==> src/rtl/pwm_ctrl_pkg.sv <==
// Shared definitions for the PWM duty controller: duty width, preset table
// and the ramp FSM state encoding.
package pwm_ctrl_pkg;

  localparam int PWM_RES    = 8;
  localparam int NUM_LEVELS = 5;

  typedef enum logic [1:0] {
    IDLE      = 2'd0,
    RAMP_UP   = 2'd1,
    RAMP_DOWN = 2'd2
  } state_t;

  // Preset duty for each level index; out-of-range indices map to off.
  function automatic logic [7:0] level_to_duty(input logic [2:0] idx);
    case (idx)
      3'd0:    return 8'd0;
      3'd1:    return 8'd64;
      3'd2:    return 8'd128;
      3'd3:    return 8'd191;
      3'd4:    return 8'd255;
      default: return 8'd0;
    endcase
  endfunction

  // Cyclic advance through the preset levels.
  function automatic logic [2:0] next_level(input logic [2:0] idx);
    return (idx == 3'(NUM_LEVELS - 1)) ? 3'd0 : idx + 3'd1;
  endfunction

endpackage

==> src/rtl/pwm_duty_sequencer_if.sv <==
// Control/status bundle between the duty sequencer and the PWM datapath.
// master: the sequencer (takes enable/key, produces tick and duty).
// slave:  the consumer side (board switches/keys and PWM datapath).
interface pwm_duty_sequencer_if #(
  parameter int PWM_RES = pwm_ctrl_pkg::PWM_RES
);
  logic               enable;
  logic               key_n;
  logic               pwm_tick;
  logic [PWM_RES-1:0] pwm_count;
  logic [2:0]         level;
  logic               busy;

  modport master (
    input  enable, key_n,
    output pwm_tick, pwm_count, level, busy
  );

  modport slave (
    output enable, key_n,
    input  pwm_tick, pwm_count, level, busy
  );
endinterface

==> src/rtl/key_debounce.sv <==
// Push-button conditioner: 2-FF synchroniser, stability counter and a
// one-cycle press strobe on the accepted 1->0 transition.
module key_debounce #(
  parameter int DEBOUNCE_CYCLES = 1000000
) (
  input  logic clock,
  input  logic reset,
  input  logic key_n,
  output logic press_evt
);
  localparam int DW = $clog2(DEBOUNCE_CYCLES > 1 ? DEBOUNCE_CYCLES : 2);

  logic          sync_1;
  logic          sync_2;
  logic          stable;
  logic [DW-1:0] cnt;
  logic          settled;

  // The synchronised input has differed from the stable value long enough.
  assign settled   = (sync_2 != stable) && (cnt == DW'(DEBOUNCE_CYCLES - 1));
  assign press_evt = settled && !sync_2;

  // Synchronise the raw key and qualify level changes by their duration.
  // NOTE: non-blocking assignments make every flop sample pre-edge values,
  // which is what lets sync_1 -> sync_2 behave as a two-stage pipeline.
  always_ff @(posedge clock) begin
    if (reset) begin
      sync_1 <= 1'b1;
      sync_2 <= 1'b1;
      stable <= 1'b1;
      cnt    <= '0;
    end else begin
      sync_1 <= key_n;
      sync_2 <= sync_1;
      if (sync_2 == stable) begin
        cnt <= '0;
      end else if (settled) begin
        stable <= sync_2;
        cnt    <= '0;
      end else begin
        cnt <= cnt + 1'b1;
      end
    end
  end

endmodule

==> src/rtl/pwm_duty_sequencer.sv <==
// Steps one PWM channel through preset duty levels on debounced key presses,
// slewing the compare value one LSB per ramp interval, and generates the
// PWM counter enable strobe.
module pwm_duty_sequencer
  import pwm_ctrl_pkg::*;
#(
  parameter int CLK_DIV         = 100000,
  parameter int DEBOUNCE_CYCLES = 1000000,
  parameter int RAMP_DIV        = 50000,
  parameter int PWM_RES         = pwm_ctrl_pkg::PWM_RES
) (
  input logic                  clock,
  input logic                  reset,
  pwm_duty_sequencer_if.master bus
);
  localparam int TW = $clog2(CLK_DIV > 1 ? CLK_DIV : 2);
  localparam int RW = $clog2(RAMP_DIV > 1 ? RAMP_DIV : 2);

  logic               press_evt;
  logic [2:0]         level;
  logic [TW-1:0]      tick_cnt;
  logic [RW-1:0]      ramp_cnt;
  logic               ramp_evt;
  logic [PWM_RES-1:0] target;
  logic [PWM_RES-1:0] count;
  logic [PWM_RES-1:0] count_next;
  state_t             state;
  state_t             state_next;

  key_debounce #(
    .DEBOUNCE_CYCLES(DEBOUNCE_CYCLES)
  ) u_key_debounce (
    .clock    (clock),
    .reset    (reset),
    .key_n    (bus.key_n),
    .press_evt(press_evt)
  );

  assign target   = PWM_RES'(level_to_duty(level));
  assign ramp_evt = (state != IDLE) && (ramp_cnt == RW'(RAMP_DIV - 1));

  // Level selection and the free-running tick prescaler.
  always_ff @(posedge clock) begin
    if (reset) begin
      level    <= '0;
      tick_cnt <= '0;
    end else begin
      if (press_evt && bus.enable) level <= next_level(level);
      if (!bus.enable || tick_cnt == TW'(CLK_DIV - 1)) tick_cnt <= '0;
      else                                             tick_cnt <= tick_cnt + 1'b1;
    end
  end

  // Step in the current direction, then pick the direction from the result,
  // so a simultaneous retarget only steers the following steps.
  // NOTE: defaults first keep this block free of inferred latches.
  always_comb begin
    count_next = count;
    state_next = state;
    case (state)
      RAMP_UP:   if (ramp_evt && count != '1) count_next = count + 1'b1;
      RAMP_DOWN: if (ramp_evt && count != '0) count_next = count - 1'b1;
      default:   ;
    endcase
    if (count_next < target)      state_next = RAMP_UP;
    else if (count_next > target) state_next = RAMP_DOWN;
    else                          state_next = IDLE;
    if (!bus.enable) begin
      state_next = IDLE;
      count_next = '0;
    end
  end

  // FSM state, duty value and ramp interval divider.
  always_ff @(posedge clock) begin
    if (reset) begin
      state    <= IDLE;
      count    <= '0;
      ramp_cnt <= '0;
    end else begin
      state <= state_next;
      count <= count_next;
      if (state == IDLE || ramp_evt || !bus.enable) ramp_cnt <= '0;
      else                                          ramp_cnt <= ramp_cnt + 1'b1;
    end
  end

  assign bus.pwm_tick  = bus.enable && (tick_cnt == TW'(CLK_DIV - 1));
  assign bus.pwm_count = count;
  assign bus.level     = level;
  assign bus.busy      = (state != IDLE);

endmodule

==> src/flat_wrapper.sv <==
// flat-port wrapper written by rule: the top's interface ports become plain ports
module pwm_duty_sequencer_flat import pwm_ctrl_pkg::*;
#(
  parameter int CLK_DIV         = 100000,
  parameter int DEBOUNCE_CYCLES = 1000000,
  parameter int RAMP_DIV        = 50000,
  parameter int PWM_RES         = pwm_ctrl_pkg::PWM_RES
)
  (clock, reset, bus_enable, bus_key_n, bus_pwm_tick, bus_pwm_count, bus_level, bus_busy);
  pwm_duty_sequencer_if #(.PWM_RES(PWM_RES)) bus_i ();
  input logic clock;
  input logic reset;
  input wire logic [$bits(bus_i.enable)-1:0] bus_enable;
  input wire logic [$bits(bus_i.key_n)-1:0] bus_key_n;
  output wire logic [$bits(bus_i.pwm_tick)-1:0] bus_pwm_tick;
  output wire logic [$bits(bus_i.pwm_count)-1:0] bus_pwm_count;
  output wire logic [$bits(bus_i.level)-1:0] bus_level;
  output wire logic [$bits(bus_i.busy)-1:0] bus_busy;
  assign bus_i.enable = bus_enable;
  assign bus_i.key_n = bus_key_n;
  assign bus_pwm_tick = bus_i.pwm_tick;
  assign bus_pwm_count = bus_i.pwm_count;
  assign bus_level = bus_i.level;
  assign bus_busy = bus_i.busy;
  pwm_duty_sequencer #(.CLK_DIV(CLK_DIV), .DEBOUNCE_CYCLES(DEBOUNCE_CYCLES), .RAMP_DIV(RAMP_DIV), .PWM_RES(PWM_RES)) u_core (.clock(clock), .reset(reset), .bus(bus_i));
endmodule
==> config.mk <==
export PLATFORM = asap7
export DESIGN_NAME = pwm_duty_sequencer_flat
export DESIGN_NICKNAME = d
export VERILOG_FILES = /design/src/rtl/pwm_ctrl_pkg.sv /design/src/rtl/pwm_duty_sequencer_if.sv /design/src/rtl/key_debounce.sv /design/src/rtl/pwm_duty_sequencer.sv /design/src/flat_wrapper.sv
export SDC_FILE = /design/constraint.sdc
export NUM_CORES = 1
export LEC_CHECK = 0
export BUFFER_PORTS_ARGS = -buffer_cell BUFx2_ASAP7_75t_R
export CAP_MARGIN = 20
export CORE_MARGIN = 1
export CORE_UTILIZATION = 60
export CORNER = TC
export CTS_CLUSTER_SIZE = 16
export DETAILED_ROUTE_END_ITERATION = 8
export GPL_TIMING_DRIVEN = 1
export PLACE_DENSITY = 0.8
export SYNTH_ARGS = -nofsm -noshare
export SYNTH_HDL_FRONTEND = slang
export SYNTH_HIERARCHICAL = 1
export SYNTH_MINIMUM_KEEP_SIZE = 0
export SYNTH_SLANG_ARGS = --single-unit
==> constraint.sdc <==
# times in ps, capacitances in fF
create_clock -name clock -period 561 [get_ports clock]
set_input_delay 84.15 -clock clock [delete_from_list [all_inputs] [get_ports clock]]
set_output_delay 84.15 -clock clock [all_outputs]
set_load 0.5 [all_outputs]
Yosys cells after proc, flatten, opt, wreduce, memory -nomap -nowiden. Index checks and enable logic that the tools add are counted. W data, S select, Z words.

$lt $le $gt $ge: 2. Muxes and demuxes: 7. Equality and inequality tests: 12. $add $sub $neg: 6. Bitwise gates (word level): 2. Reductions and logical operators: 21.

Operator list (count): $pmux W8 S4 (1); $add A20 B1 Y20 const B (1); $eq A20 B20 Y1 const B (1); $add A17 B1 Y17 const B (1); $eq A17 B17 Y1 const B (1); $add A16 B1 Y16 const B (1); $eq A16 B16 Y1 const B (1); $mux W8 (2); $pmux W8 S2 (1); $add A8 B1 Y8 const B (1); $gt A8 B8 Y1 (1); $lt A8 B8 Y1 (1); $ne A8 B8 Y1 const B (1); $reduce_bool A8 Y1 (1); $sub A8 B1 Y8 const B (1); $logic_and A1 B1 Y1 (7); $eq A3 B2 Y1 const B (2); $reduce_or A2 Y1 (3); $reduce_or A3 Y1 (2); $add A3 B1 Y3 const B (1); $eq A3 B1 Y1 const B (1); $eq A3 B3 Y1 const B (1); $logic_or A1 B1 Y1 (3); $mux W3 (1); other kinds (11) (13).

Input bits: 4. Output and inout port bits: 13. Word-level logic and storage cells: 60. Register bits after elaboration: 69.

Depth between registers and ports, before layout. Gate-level depths: netlist of the first run.

Word-level depth: 8. Depth in mapped cells: 9. Depth with buffers taken out: 9.

Hierarchy. Netlist of the first run, hierarchy kept.

By module, submodules not included: pwm_duty_sequencer (instances 1, seq. area each 13.414 sq um, area each 38.418 sq um, cells an instance 306); key_debounce (instances 1, seq. area each 6.707 sq um, area each 16.053 sq um, cells an instance 120).

Worst setup path after synthesis of the first run. No wires, ideal clock.

Kind: reg2reg. Start: reg u_core.ramp_cnt[0]. End: reg u_core.ramp_cnt[15]. Arrival: 388.2 ps. Clock period less this slack: 405.5 ps. Setup time: 17.3 ps. Stages on the path, launching flop included: 10. Data required time: 543.7 ps. Setup slack: 155.5 ps. Cell sequence: DFFHQNx1 OR4x1 BUFx3 OR4x1 OR3x1 OR4x1 OR3x1 OR2x2 XOR2x2 AND2x2.

Word-level cells in the longest chain between the ends: 5.

RTL lines: start: declaration (line pwm_duty_sequencer.sv:22) `logic [RW-1:0] ramp_cnt;`; start signal: assignment (line pwm_duty_sequencer.sv:84) `else ramp_cnt <= ramp_cnt + 1'b1;`; parallel branches: the longest is 5 deep, another holds $add A16 B1 Y16.

Parallel ways; which one is timed is not known. A chain may end at the register's enable or synchronous reset.

Worst setup path in the final report of the first run.
Start: reg u_core.ramp_cnt[0]. End: reg u_core.state[1].

Word-level cells in the longest chain between the ends: 7.

RTL lines: $eq A16 B16 Y1 (*) (line pwm_duty_sequencer.sv:40) `assign ramp_evt = (state != IDLE) && (ramp_cnt == RW'(RAMP_DIV - 1));`; $logic_and A1 B1 Y1 (*) (line pwm_duty_sequencer.sv:40); $logic_and A1 B1 Y1, on equally long branches (line pwm_duty_sequencer.sv:62, pwm_duty_sequencer.sv:61); $mux W8, on equally long branches (line pwm_duty_sequencer.sv:62, pwm_duty_sequencer.sv:61); $pmux W8 S2 (*) (line pwm_duty_sequencer.sv:60) `case (state)`; $lt A8 B8 Y1 or $gt A8 B8 Y1 (tied branches) (line pwm_duty_sequencer.sv:65, pwm_duty_sequencer.sv:66); $reduce_or A3 Y1 (no line) or $mux W2 (tied branches); end signal: assignment (line pwm_duty_sequencer.sv:81) `state <= state_next;`; end: declaration (line pwm_duty_sequencer.sv:27) `state_t state;`.

Every way passes the cells marked *; elsewhere a longest branch is shown, timed or not.

==> results.toml, run 1 <==
[worst_setup_path]
critPathMaxStageDelay_ps = 73
cp_num_buf_inv = 0
critPathTopFamily = "simple AND/OR/NAND/NOR gates"
end_kind = "register"
critPathKind = "register to register"
cp.required_ps = 607
path_max_fanout = 9
critPathSlowestCell = "DFFHQNx1"
r2r_cells = 8
critical_path_depth = 8
cp.arrival_ps = 479
crit_path_start_kind = "register"
path_cells = "OR4x1, NOR3x1, AND5x1, AO32x1, XNOR2x2, OR5x1, AO221x1, AOI221x1"

[place]
numPortBuffers = 16
hpwl_um = 632
place_congestion = 0.562

[detailed_routing]
drt_wl_total_um = 852
dr_total_vias = 3666
viasPerCell = 7.17
final_antenna_net_count = 0
drtIter0Drc = 88
routedWlPerCell_um = 1.67
dr.pass1.iters = 4
drc = 0

[clocking]
cts_setup_buffers = 0
root_buffer = "BUFx2"
clk_latency_ps = 64
clkSinkCount = 69
cts_buffers = 9
htreeDepth = 3
cts_tree = "done"
cts.path.max_buffers = 2
path_clk_slew_ps = 39
ctsResizeCount = 0
hold_buffers = 0

[layout]
syn2layout_area_growth_pct = 7.12
layout-drive-gt1-share_pct = 27.8
insertedDiodeCount = 0
nets = 443

[synth]
syn_avg_cell_area_um2 = 0.128
syn_nets = 430
syn_area_um2 = 54.5
yosysSeqAreaShare_pct = 36.9
synthCells = 426
ys_ff_latch = 69
yosys_warnings = 34
synthDistinctLibCells = 35

[floorplan]
num_io_pins = 17
initial_core_util_pct = 62.8
die_area_um2 = 133
coreArea_um2 = 86.8
rows = 34
die_y_um = 11.5
chipWidth_um = 11.5

[hold_path]
hold_depth = 2
hold_path_class = "input port to register"

[timing]
whs_ps = 36.3
finalMaxSlewViolations = 0
period_needed_ps = 433
clock.fmax_mhz = 2310
tightest_slew_ps = 107
fin_setup_tns_ps = 0
rsz0062_at_grt = "no"
finalCritPeriodShare_pct = 77.1
fin_skew_ps = 7.42
setup_violations = 0
hold_viol_final = 0
slew-limit-headroom_pct = 66.4

[global_routing]
gr-total-overflow = 0
grtUsageTotal_pct = 7.93
grt_pass1_wl_um = 1430
grt_max_degree = 19
grt_pass1_vias = 3302

[power]
leakagePower_nw = 55.3
power_mw = 0.260
vdd_drop_max_mv = 2.14
power-per-cell-area_nw_per_um2 = 4450

[flow_run]
max-cap-violations = 0

[status]
status = "finished, final reports clean"
## cell usage in the layout (no fill, tap or decap), types with 2 or more instances in the layout
cell	n
BUFx24	2
NOR2x1	17
OR4x1	11
AND4x1	10
OR5x1	15
AND5x1	7
AO31x2	2
NOR3x1	3
BUFx2	25
AND2x2	28
INVx3	2
XNOR2x2	10
AOI21x1	3
OR2x2	20
AOI211x1	3
AOI22x1	2
AND3x1	52
OA211x2	11
OAI21x1	13
DFFHQNx1	69
AO21x1	6
OA22x2	3
OR3x1	20
NAND2x1	47
XOR2x2	8
OA21x2	7
INVx1	37
## per-layer routing
layer | wire, um | GRT usage, % | up-vias
M2 | 353 | 18.4 | 1963
M4 | 63 | 2.63 | 19
M6 | 0 | 0 | 0
M5 | 14 | 1.82 | 0
M1 | - | - | 1527
M3 | 420 | 15.7 | 157
M7 | 0 | 0 | -
## logic make-up (layout without fill, tap and decap cells)
kind of cell    Yosys count  after routing  synth area share, %
simple gates            232            232                 39.6
flops                    69             69                 36.9
xor+xnor                 18             18                 5.30
compound gates           56             56                 13.0
buf+inv                  51             68                 5.14
## sequential cells by signal, indices dropped and copies added (netlist names)
name	count
u_core/u_key_debounce/cnt	20
u_core/u_key_debounce/stable	1
u_core/bus.level	3
u_core/ramp_cnt	16
u_core/bus.pwm_count	8
u_core/tick_cnt	17
u_core/u_key_debounce/sync_2	1
u_core/u_key_debounce/sync_1	1
u_core/state	2
## final timing paths
check                                                               end                                    start  slack, ps
worst min-delay path            u_core/u_key_debounce/sync_1$_SDFF_PP1_                                bus_key_n         36
worst max-delay path                         u_core/state[1]$_SDFF_PP0_            u_core/ramp_cnt[0]$_SDFF_PP0_        128
worst min register to register  u_core/u_key_debounce/sync_2$_SDFF_PP1_  u_core/u_key_debounce/sync_1$_SDFF_PP1_         46
worst max register to register               u_core/state[1]$_SDFF_PP0_            u_core/ramp_cnt[0]$_SDFF_PP0_        128
## stage by stage
stage	setup WS, ps	cells	instance area, um^2	utilization (%)
global route	115	511	58.3	67.3
global placement	143	496	56.4	65.1
CTS	131	511	58.3	67.3
detailed placement	136	496	56.4	65.1
floorplan	156	426	54.5	-
finish	128	511	58.3	67.3
## synth_stat cells
master / number / area [um^2]
OR3x1: 20 / 1.75
OR2x2: 20 / 1.75
INVx1: 37 / 1.62
OA211x2: 11 / 1.28
OA31x2: 1 / 0.219
AOI22x1: 2 / 0.292
AOI21x1: 3 / 0.350
OA21x2: 7 / 0.714
OR5x1: 15 / 1.75
BUFx3: 1 / 0.0875
NAND2x1: 47 / 4.11
XOR2x2: 8 / 1.28
AOI221x1: 1 / 0.204
AOI211x1: 3 / 0.525
BUFx2: 11 / 0.802
NOR3x1: 3 / 0.481
AND2x2: 28 / 2.45
AO31x2: 2 / 0.467
AO221x1: 1 / 0.146
AND2x4: 1 / 0.146
OAI21x1: 13 / 1.52
NAND3x1: 1 / 0.160
NOR2x1: 17 / 1.49
AO22x1: 1 / 0.131
BUFx6f: 2 / 0.292
XNOR2x2: 10 / 1.60
DFFHQNx1: 69 / 20.1
AND3x1: 52 / 4.55
OA22x2: 3 / 0.437
AND4x1: 10 / 1.02
OR4x1: 11 / 1.12
AO33x2: 1 / 0.146
AND5x1: 7 / 0.816
AO32x1: 1 / 0.117
AO21x1: 6 / 0.525
## report_power, final
group	total, mW	internal [mW]	leakage [nW]	switching, mW
sequential	0.145	0.145	15.1	0.000531
combinational	0.00387	0.00134	37.7	0.00250
clock	0.111	0.0572	2.49	0.0533
total	0.260	0.203	55.3	0.0563
## area by class of cell
type | instances | area [um^2]
clock buffer | 12 | 1.65
timing repair buffer | 16 | 1.17
tap | 68 | 1.98
clock inverter | 3 | 0.262
sequential | 69 | 20.1
fill | 465 | 28.4
multi-input combinational | 306 | 31.6
inverter | 37 | 1.62
(Power assumes the default switching activity.)
==> run 2, diff against run 1 <==
--- a/config.mk
+++ b/config.mk
@@ -5,15 +5,16 @@
 export SDC_FILE = /design/constraint.sdc
 export NUM_CORES = 1
 export LEC_CHECK = 0
+export ABC_AREA = 1
 export BUFFER_PORTS_ARGS = -buffer_cell BUFx2_ASAP7_75t_R
 export CAP_MARGIN = 20
 export CORE_MARGIN = 1
-export CORE_UTILIZATION = 60
+export CORE_UTILIZATION = 57
 export CORNER = TC
 export CTS_CLUSTER_SIZE = 16
 export DETAILED_ROUTE_END_ITERATION = 8
 export GPL_TIMING_DRIVEN = 1
-export PLACE_DENSITY = 0.8
+export PLACE_DENSITY = 0.79
 export SYNTH_ARGS = -nofsm -noshare
 export SYNTH_HDL_FRONTEND = slang
 export SYNTH_HIERARCHICAL = 1
==> constraint.sdc (replaced) <==
# times in ps, capacitances in fF
create_clock -name clock -period 383 [get_ports clock]
set_input_delay 57.45 -clock clock [delete_from_list [all_inputs] [get_ports clock]]
set_output_delay 57.45 -clock clock [all_outputs]
set_load 0.5 [all_outputs]
==> run 2 against run 1 <==
Compared with the run above:
- sequential cell count unchanged
- synthesized area rose by 35%
- total power grew 57%
- non-clock buffer count up 37
- critical path type unchanged
- largest cell class unchanged
==> results.toml, run 2 <==
[synth]
synth_area_leaders = "DFFHQNx1, NOR2x1, NAND2x1"
async_flop_share_pct = 0
syn_nets = 624
yosysSeqAreaShare_pct = 27.3
ys_ff_latch = 69
syn_avg_cell_area_um2 = 0.119
synthCells = 620
yosysTopAreaCell = "DFFHQNx1"
yosys.area.top_type_share_pct = 27.3
synth_flop_cell = "DFFHQNx1"
yosys_warnings = 34
synth.most_common_cell = "NOR2x1"
synthTopCellsByCount = "NOR2x1, INVx1, NAND2x1"
synthDistinctLibCells = 34
syn_area_um2 = 73.6

[clocking]
path_clk_slew_ps = 22
hold_buffers = 0
cts_buffers = 9
clk_latency_ps = 62
cts_tree = "done"
root_buffer = "BUFx4"
clkSinkCount = 69
cts.path.max_buffers = 2
htreeDepth = 3

[timing]
finalCritPeriodShare_pct = 96.1
slew-limit-headroom_pct = 31.0
fin_setup_tns_ps = 0
tightest_slew_ps = 221
setup_violations = 0
fin_skew_ps = 3.99
whs_ps = 14.9
rsz0062_at_grt = "no"
clock.fmax_mhz = 2720
hold_viol_final = 0
finalMaxSlewViolations = 0
period_needed_ps = 368

[detailed_routing]
dr_total_vias = 4826
final_antenna_net_count = 0
drt_wl_total_um = 1220
wl_m3_um = 631
drc = 0
wl_m4_um = 74
wirelength_m2_um = 504
top_layer = "M5"
drtIter0Drc = 44
routedWlPerCell_um = 1.60
dr.pass1.iters = 3
viasPerCell = 6.33

[layout]
syn2layout_area_growth_pct = 11.1
top_regs = "u_core/u_key_debounce/cnt x20, u_core/tick_cnt x17, u_core/ramp_cnt x16"
nets = 679
layout-drive-gt1-share_pct = 23.5
max_flop_register = "u_core/u_key_debounce/cnt"
final_util_pct = 65.5
final_cell_mix = "NOR2x1, INVx1, NAND2x1, DFFHQNx1, OAI21x1"
largest_register_ffs = 20
final_cell_area_um2 = 81.8
insertedDiodeCount = 0
layout_commonest_cell = "NOR2x1"

[worst_setup_path]
critPathKind = "register to register"
rrSetupSlack_ps = 15
cp.required_ps = 434
critPathLaunch = "u_core/bus.pwm_count[2]$_SDFF_PP0_"
r2r_cells = 13
r2r_end = "u_core/state[1]$_SDFF_PP0_"
path_max_fanout = 6
r2r-start = "u_core/bus.pwm_count[2]$_SDFF_PP0_"
cp-endpoint = "u_core/state[1]$_SDFF_PP0_"
crit_path_start_kind = "register"
end_kind = "register"
cp.arrival_ps = 419

[floorplan]
rows = 41
chipWidth_um = 13.4
die_y_um = 13.4
die_area_um2 = 179
initial_core_util_pct = 58.9
coreArea_um2 = 125
num_io_pins = 17

[power]
power_mw = 0.408
leakagePower_nw = 77.2
vdd_drop_max_mv = 2.69
switching_share_pct = 19.7
p_int_mw = 0.327
p_comb_share_pct = 1.6
p_clk_share_pct = 46.1
power-per-cell-area_nw_per_um2 = 4990
switching_power_mw = 0.0803
seqPwrFrac_pct = 52.2

[place]
hpwl_um = 958
place_congestion = 0.554
numPortBuffers = 16
dpl-instance-area_um2 = 77.8

[global_routing]
grt_pass1_vias = 4644
grtUsageTotal_pct = 8.62
grt_pass1_wl_um = 2040
grt_max_degree = 20
gr-total-overflow = 0

[status]
status = "finished, final reports clean"

[hold_path]
hold_path_class = "input port to register"

[flow_run]
max-cap-violations = 0
run 2: worst max-delay path, cell delays in order, from the launching register on:
cell	delay [ps]
DFFHQNx2	78
INVx3	22
NOR2x2	26
NAND3x2	24
BUFx3	32
NAND3x2	23
BUFx6f	26
NAND2x1	11
AOI21x1	15
NOR3x1	23
NOR3x1	19
OAI21x1	22
OAI21x1	17
NOR2x2	12
run 2: repair_timing:
action | CTS | global route
pin swaps | 1 | 7
setup endpoints to repair | 1 | 2
setup buffers | 1 | 17
resized for setup | 0 | 5
hold endpoints to repair | 0 | 0
run 2: metrics by stage:
stage                     instances  setup WS (ps)
after floorplan                 620           15.7
after global routing            762          0.744
after CTS                       745           1.47
after detailed placement        728           6.10
final                           762           14.8
after global placement          728           9.89
run 2: metal layers:
layer | vias to the layer above | global-route usage (%)
M1 | 2061 | -
M2 | 2585 | 19.8
M3 | 171 | 18.2
M4 | 9 | 2.10
M5 | 0 | 1.74
M6 | 0 | 0
M7 | - | 0
run 2: kinds of logic (layout without fill, tap and decap cells):
family,count (synthesis),after routing,share of synthesized area [%]
buffers and inverters,112,172,8.02
xor gates and xnor gates,20,20,4.36
DFF,69,69,27.3
AOI/OAI and AO/OA,97,97,14.6
and+or+nand+nor,322,322,45.7
run 2: worst min-delay path by stage:
stage	from	end	slack, ps	cells after the start
floorplan	u_core/u_key_debounce/sync_1$_SDFF_PP1_	u_core/u_key_debounce/sync_2$_SDFF_PP1_	46	1
global placement	u_core/u_key_debounce/sync_1$_SDFF_PP1_	u_core/u_key_debounce/sync_2$_SDFF_PP1_	46	1
detailed placement	u_core/u_key_debounce/sync_1$_SDFF_PP1_	u_core/u_key_debounce/sync_2$_SDFF_PP1_	47	1
CTS	reset	u_core/bus.level[2]$_SDFFE_PP0P_	13	2
global route	reset	u_core/bus.level[2]$_SDFFE_PP0P_	11	2
finish	reset	u_core/bus.level[2]$_SDFFE_PP0P_	15	2
run 2: power groups by stage:
stage	Clock, mW	Combinational (mW)	Sequential, mW
4_1_cts	0.191	0.00664	0.213
2_1_floorplan	0	0.00527	0.222
6_report	0.188	0.00660	0.213
5_1_grt	0.198	0.00693	0.213
3_3_place_gp	0	0.00654	0.222
3_5_place_dp	0	0.00663	0.222
run 2: layout make-up:
class	instances	area [um^2]
tap	82	2.39
multi-input combinational	439	47.6
timing repair buffer	53	4.52
inverter	103	4.87
fill	688	43.2
sequential	69	20.1
clock buffer	16	2.27
==> run 3, diff against run 2 <==
--- a/config.mk
+++ b/config.mk
@@ -5,16 +5,15 @@
 export SDC_FILE = /design/constraint.sdc
 export NUM_CORES = 1
 export LEC_CHECK = 0
-export ABC_AREA = 1
 export BUFFER_PORTS_ARGS = -buffer_cell BUFx2_ASAP7_75t_R
 export CAP_MARGIN = 20
 export CORE_MARGIN = 1
-export CORE_UTILIZATION = 57
+export CORE_UTILIZATION = 56
 export CORNER = TC
 export CTS_CLUSTER_SIZE = 16
 export DETAILED_ROUTE_END_ITERATION = 8
 export GPL_TIMING_DRIVEN = 1
-export PLACE_DENSITY = 0.79
+export PLACE_DENSITY = 0.78
 export SYNTH_ARGS = -nofsm -noshare
 export SYNTH_HDL_FRONTEND = slang
 export SYNTH_HIERARCHICAL = 1
==> run 3 against run 2 <==
Compared with the run above:
- combinational power down 0.9%
- final cell count is 26% lower
- sequential cell count did not move
- sequential power barely moved
- maximum frequency fell by 3.5%
- utilization increased by 0.54 points
- critical endpoint unchanged
- sequential share of layout area increased by 7.3 points
- global-route usage shrank 0.27 points
- highest routed layer unchanged
- setup slack worse by 13 ps
==> results.toml, run 3 (synthesized netlist as in run 1, its figures left out) <==
[layout]
top_regs = "u_core/u_key_debounce/cnt x20, u_core/tick_cnt x17, u_core/ramp_cnt x16"
layout_commonest_cell = "DFFHQNx1"
layout-drive-gt1-share_pct = 36.3
largest_register_ffs = 20
final_cell_mix = "DFFHQNx1, AND3x1, BUFx3, NAND2x1, INVx1"
num-fill-cells = 510
max_flop_register = "u_core/u_key_debounce/cnt"
final_util_pct = 66.0
syn2layout_area_growth_pct = 15.7
nets = 494
insertedDiodeCount = 0

[clocking]
clk_latency_ps = 64
root_buffer = "BUFx2"
cts.path.max_buffers = 2
path_clk_slew_ps = 33
htreeDepth = 3
cts_buffers = 9
cts_tree = "done"
clkSinkCount = 69

[floorplan]
num_io_pins = 17
die_area_um2 = 141
die_y_um = 11.9
rows = 36
chipWidth_um = 11.9
coreArea_um2 = 95.5
initial_core_util_pct = 57.0

[detailed_routing]
dr.pass1.iters = 4
drt_wl_total_um = 916
dr_total_vias = 3832
routedWlPerCell_um = 1.62
drtIter0Drc = 67
drc = 0
viasPerCell = 6.78
final_antenna_net_count = 0

[global_routing]
grt_pass1_vias = 3665
grt_pass1_wl_um = 1540
grt_use_m2_pct = 18.2
gr-total-overflow = 0
m4_usage_pct = 2.24
grt_max_degree = 19
grt.busiest_layer = "M2"
grtUsageTotal_pct = 8.35
groute.layer.m3.usage_pct = 17.5

[hold_path]
hold_path_class = "input port to register"

[timing]
tightest_slew_ps = 106
hold_viol_final = 0
slew-limit-headroom_pct = 66.9
fin_skew_ps = 5.85
finalMaxSlewViolations = 0
finalCritPeriodShare_pct = 99.6
period_needed_ps = 381
rsz0062_at_grt = "yes"
setup_violations = 0
clock.fmax_mhz = 2620

[status]
status = "finished, final reports clean"

[power]
power-per-cell-area_nw_per_um2 = 5480
leakagePower_nw = 65.7
power_mw = 0.346
vdd_drop_max_mv = 1.69

[place]
numPortBuffers = 16
place_congestion = 0.556
hpwl_um = 686

[worst_setup_path]
path_cells = "OR4x2, NOR3x2, BUFx6f, AND3x1, AO22x2, XNOR2x2, OR5x1, AO221x1, AOI221x1"
critPathSlowestCell = "OR4x2"
critPathTopFamily = "simple AND/OR/NAND/NOR gates"
end_kind = "register"
cp.arrival_ps = 429
cp_num_buf_inv = 1
cp.required_ps = 430
critPathKind = "register to register"
critPathMaxStageDelay_ps = 61
crit_path_start_kind = "register"
path_max_fanout = 6

[flow_run]
max-cap-violations = 0
run 3: cell types whose count changed in the layout (fill, tap and decap cells not counted), sizes merged, moves of 19 or more:
| cell | before | now |
|---|---|---|
| OR2 | 1 | 20 |
| NAND2 | 91 | 47 |
| NOR2 | 117 | 17 |
| AOI21 | 29 | 3 |
| NAND3 | 25 | 1 |
| INV | 103 | 37 |
| OAI21 | 38 | 13 |
run 3: what timing repair did:
action | CTS | global route
endpoints found under the setup margin | 3 | 5
setup buffers | 2 | 13
endpoints found under the hold margin | 0 | 0
gates resized for setup | 1 | 5
pin swaps | 5 | 9
hold buffers | 0 | 0
cloned | 0 | 0
run 3: final timing paths:
check | endpoint | slack, ps | depth (start not counted) | startpoint
setup / recovery | u_core/state[1]$_SDFF_PP0_ | 2 | 9 | u_core/ramp_cnt[0]$_SDFF_PP0_
hold / removal | u_core/bus.level[2]$_SDFFE_PP0P_ | 10 | 2 | reset
setup reg to reg | u_core/state[1]$_SDFF_PP0_ | 2 | 9 | u_core/ramp_cnt[0]$_SDFF_PP0_
hold reg to reg | u_core/u_key_debounce/sync_2$_SDFF_PP1_ | 42 | 1 | u_core/u_key_debounce/sync_1$_SDFF_PP1_
run 3: cell type report:
class                           instances  area, um^2  area share (%)
Sequential cell                        69        20.1            31.9
Multi-Input combinational cell        306        32.1            50.9
Inverter                               37        1.62            2.57
Tap cell                               72        2.10            3.33
Clock buffer                           14        1.37            2.17
Timing Repair Buffer                   67        5.76            9.14
run 3: through the flow:
step / cell area (um^2) / worst slack, ps / hold WS, ps / std cells / TNS [ps]
floorplan: 54.8 / -21.4 / 45.7 / 426 / -45.7
global placement: 60.1 / 6.10 / 46.8 / 536 / 0
detailed placement: 60.1 / -0.809 / 48.0 / 536 / -0.809
CTS: 61.6 / 0 / 8.48 / 552 / 0
global route: 63.0 / -6.52 / 2.40 / 565 / -12.8
finish: 63.0 / 1.58 / 9.56 / 565 / 0
run 3: layer usage:
layer | wire length [um] | up-vias
M3 | 483 | 132
M4 | 49 | 18
M5 | 16 | 0
M2 | 367 | 2054
M1 | - | 1628
M6 | 0 | 0
M7 | 0 | -
run 3: where the power goes:
| part | internal [mW] | switching (mW) | leakage, nW |
|---|---|---|---|
| registers | 0.212 | 0.000509 | 15.1 |
| logic | 0.00231 | 0.00418 | 49.1 |
| clock network | 0.0572 | 0.0693 | 1.57 |
| total | 0.272 | 0.0740 | 65.7 |
run 3: worst register-to-register path: cells and delay by family (launching register included):
kind            cells  stage delay [ps]
compound gates      3               79
xor+xnor            1               39
buf+inv             1               24
flops               1               59
simple gates        4              164
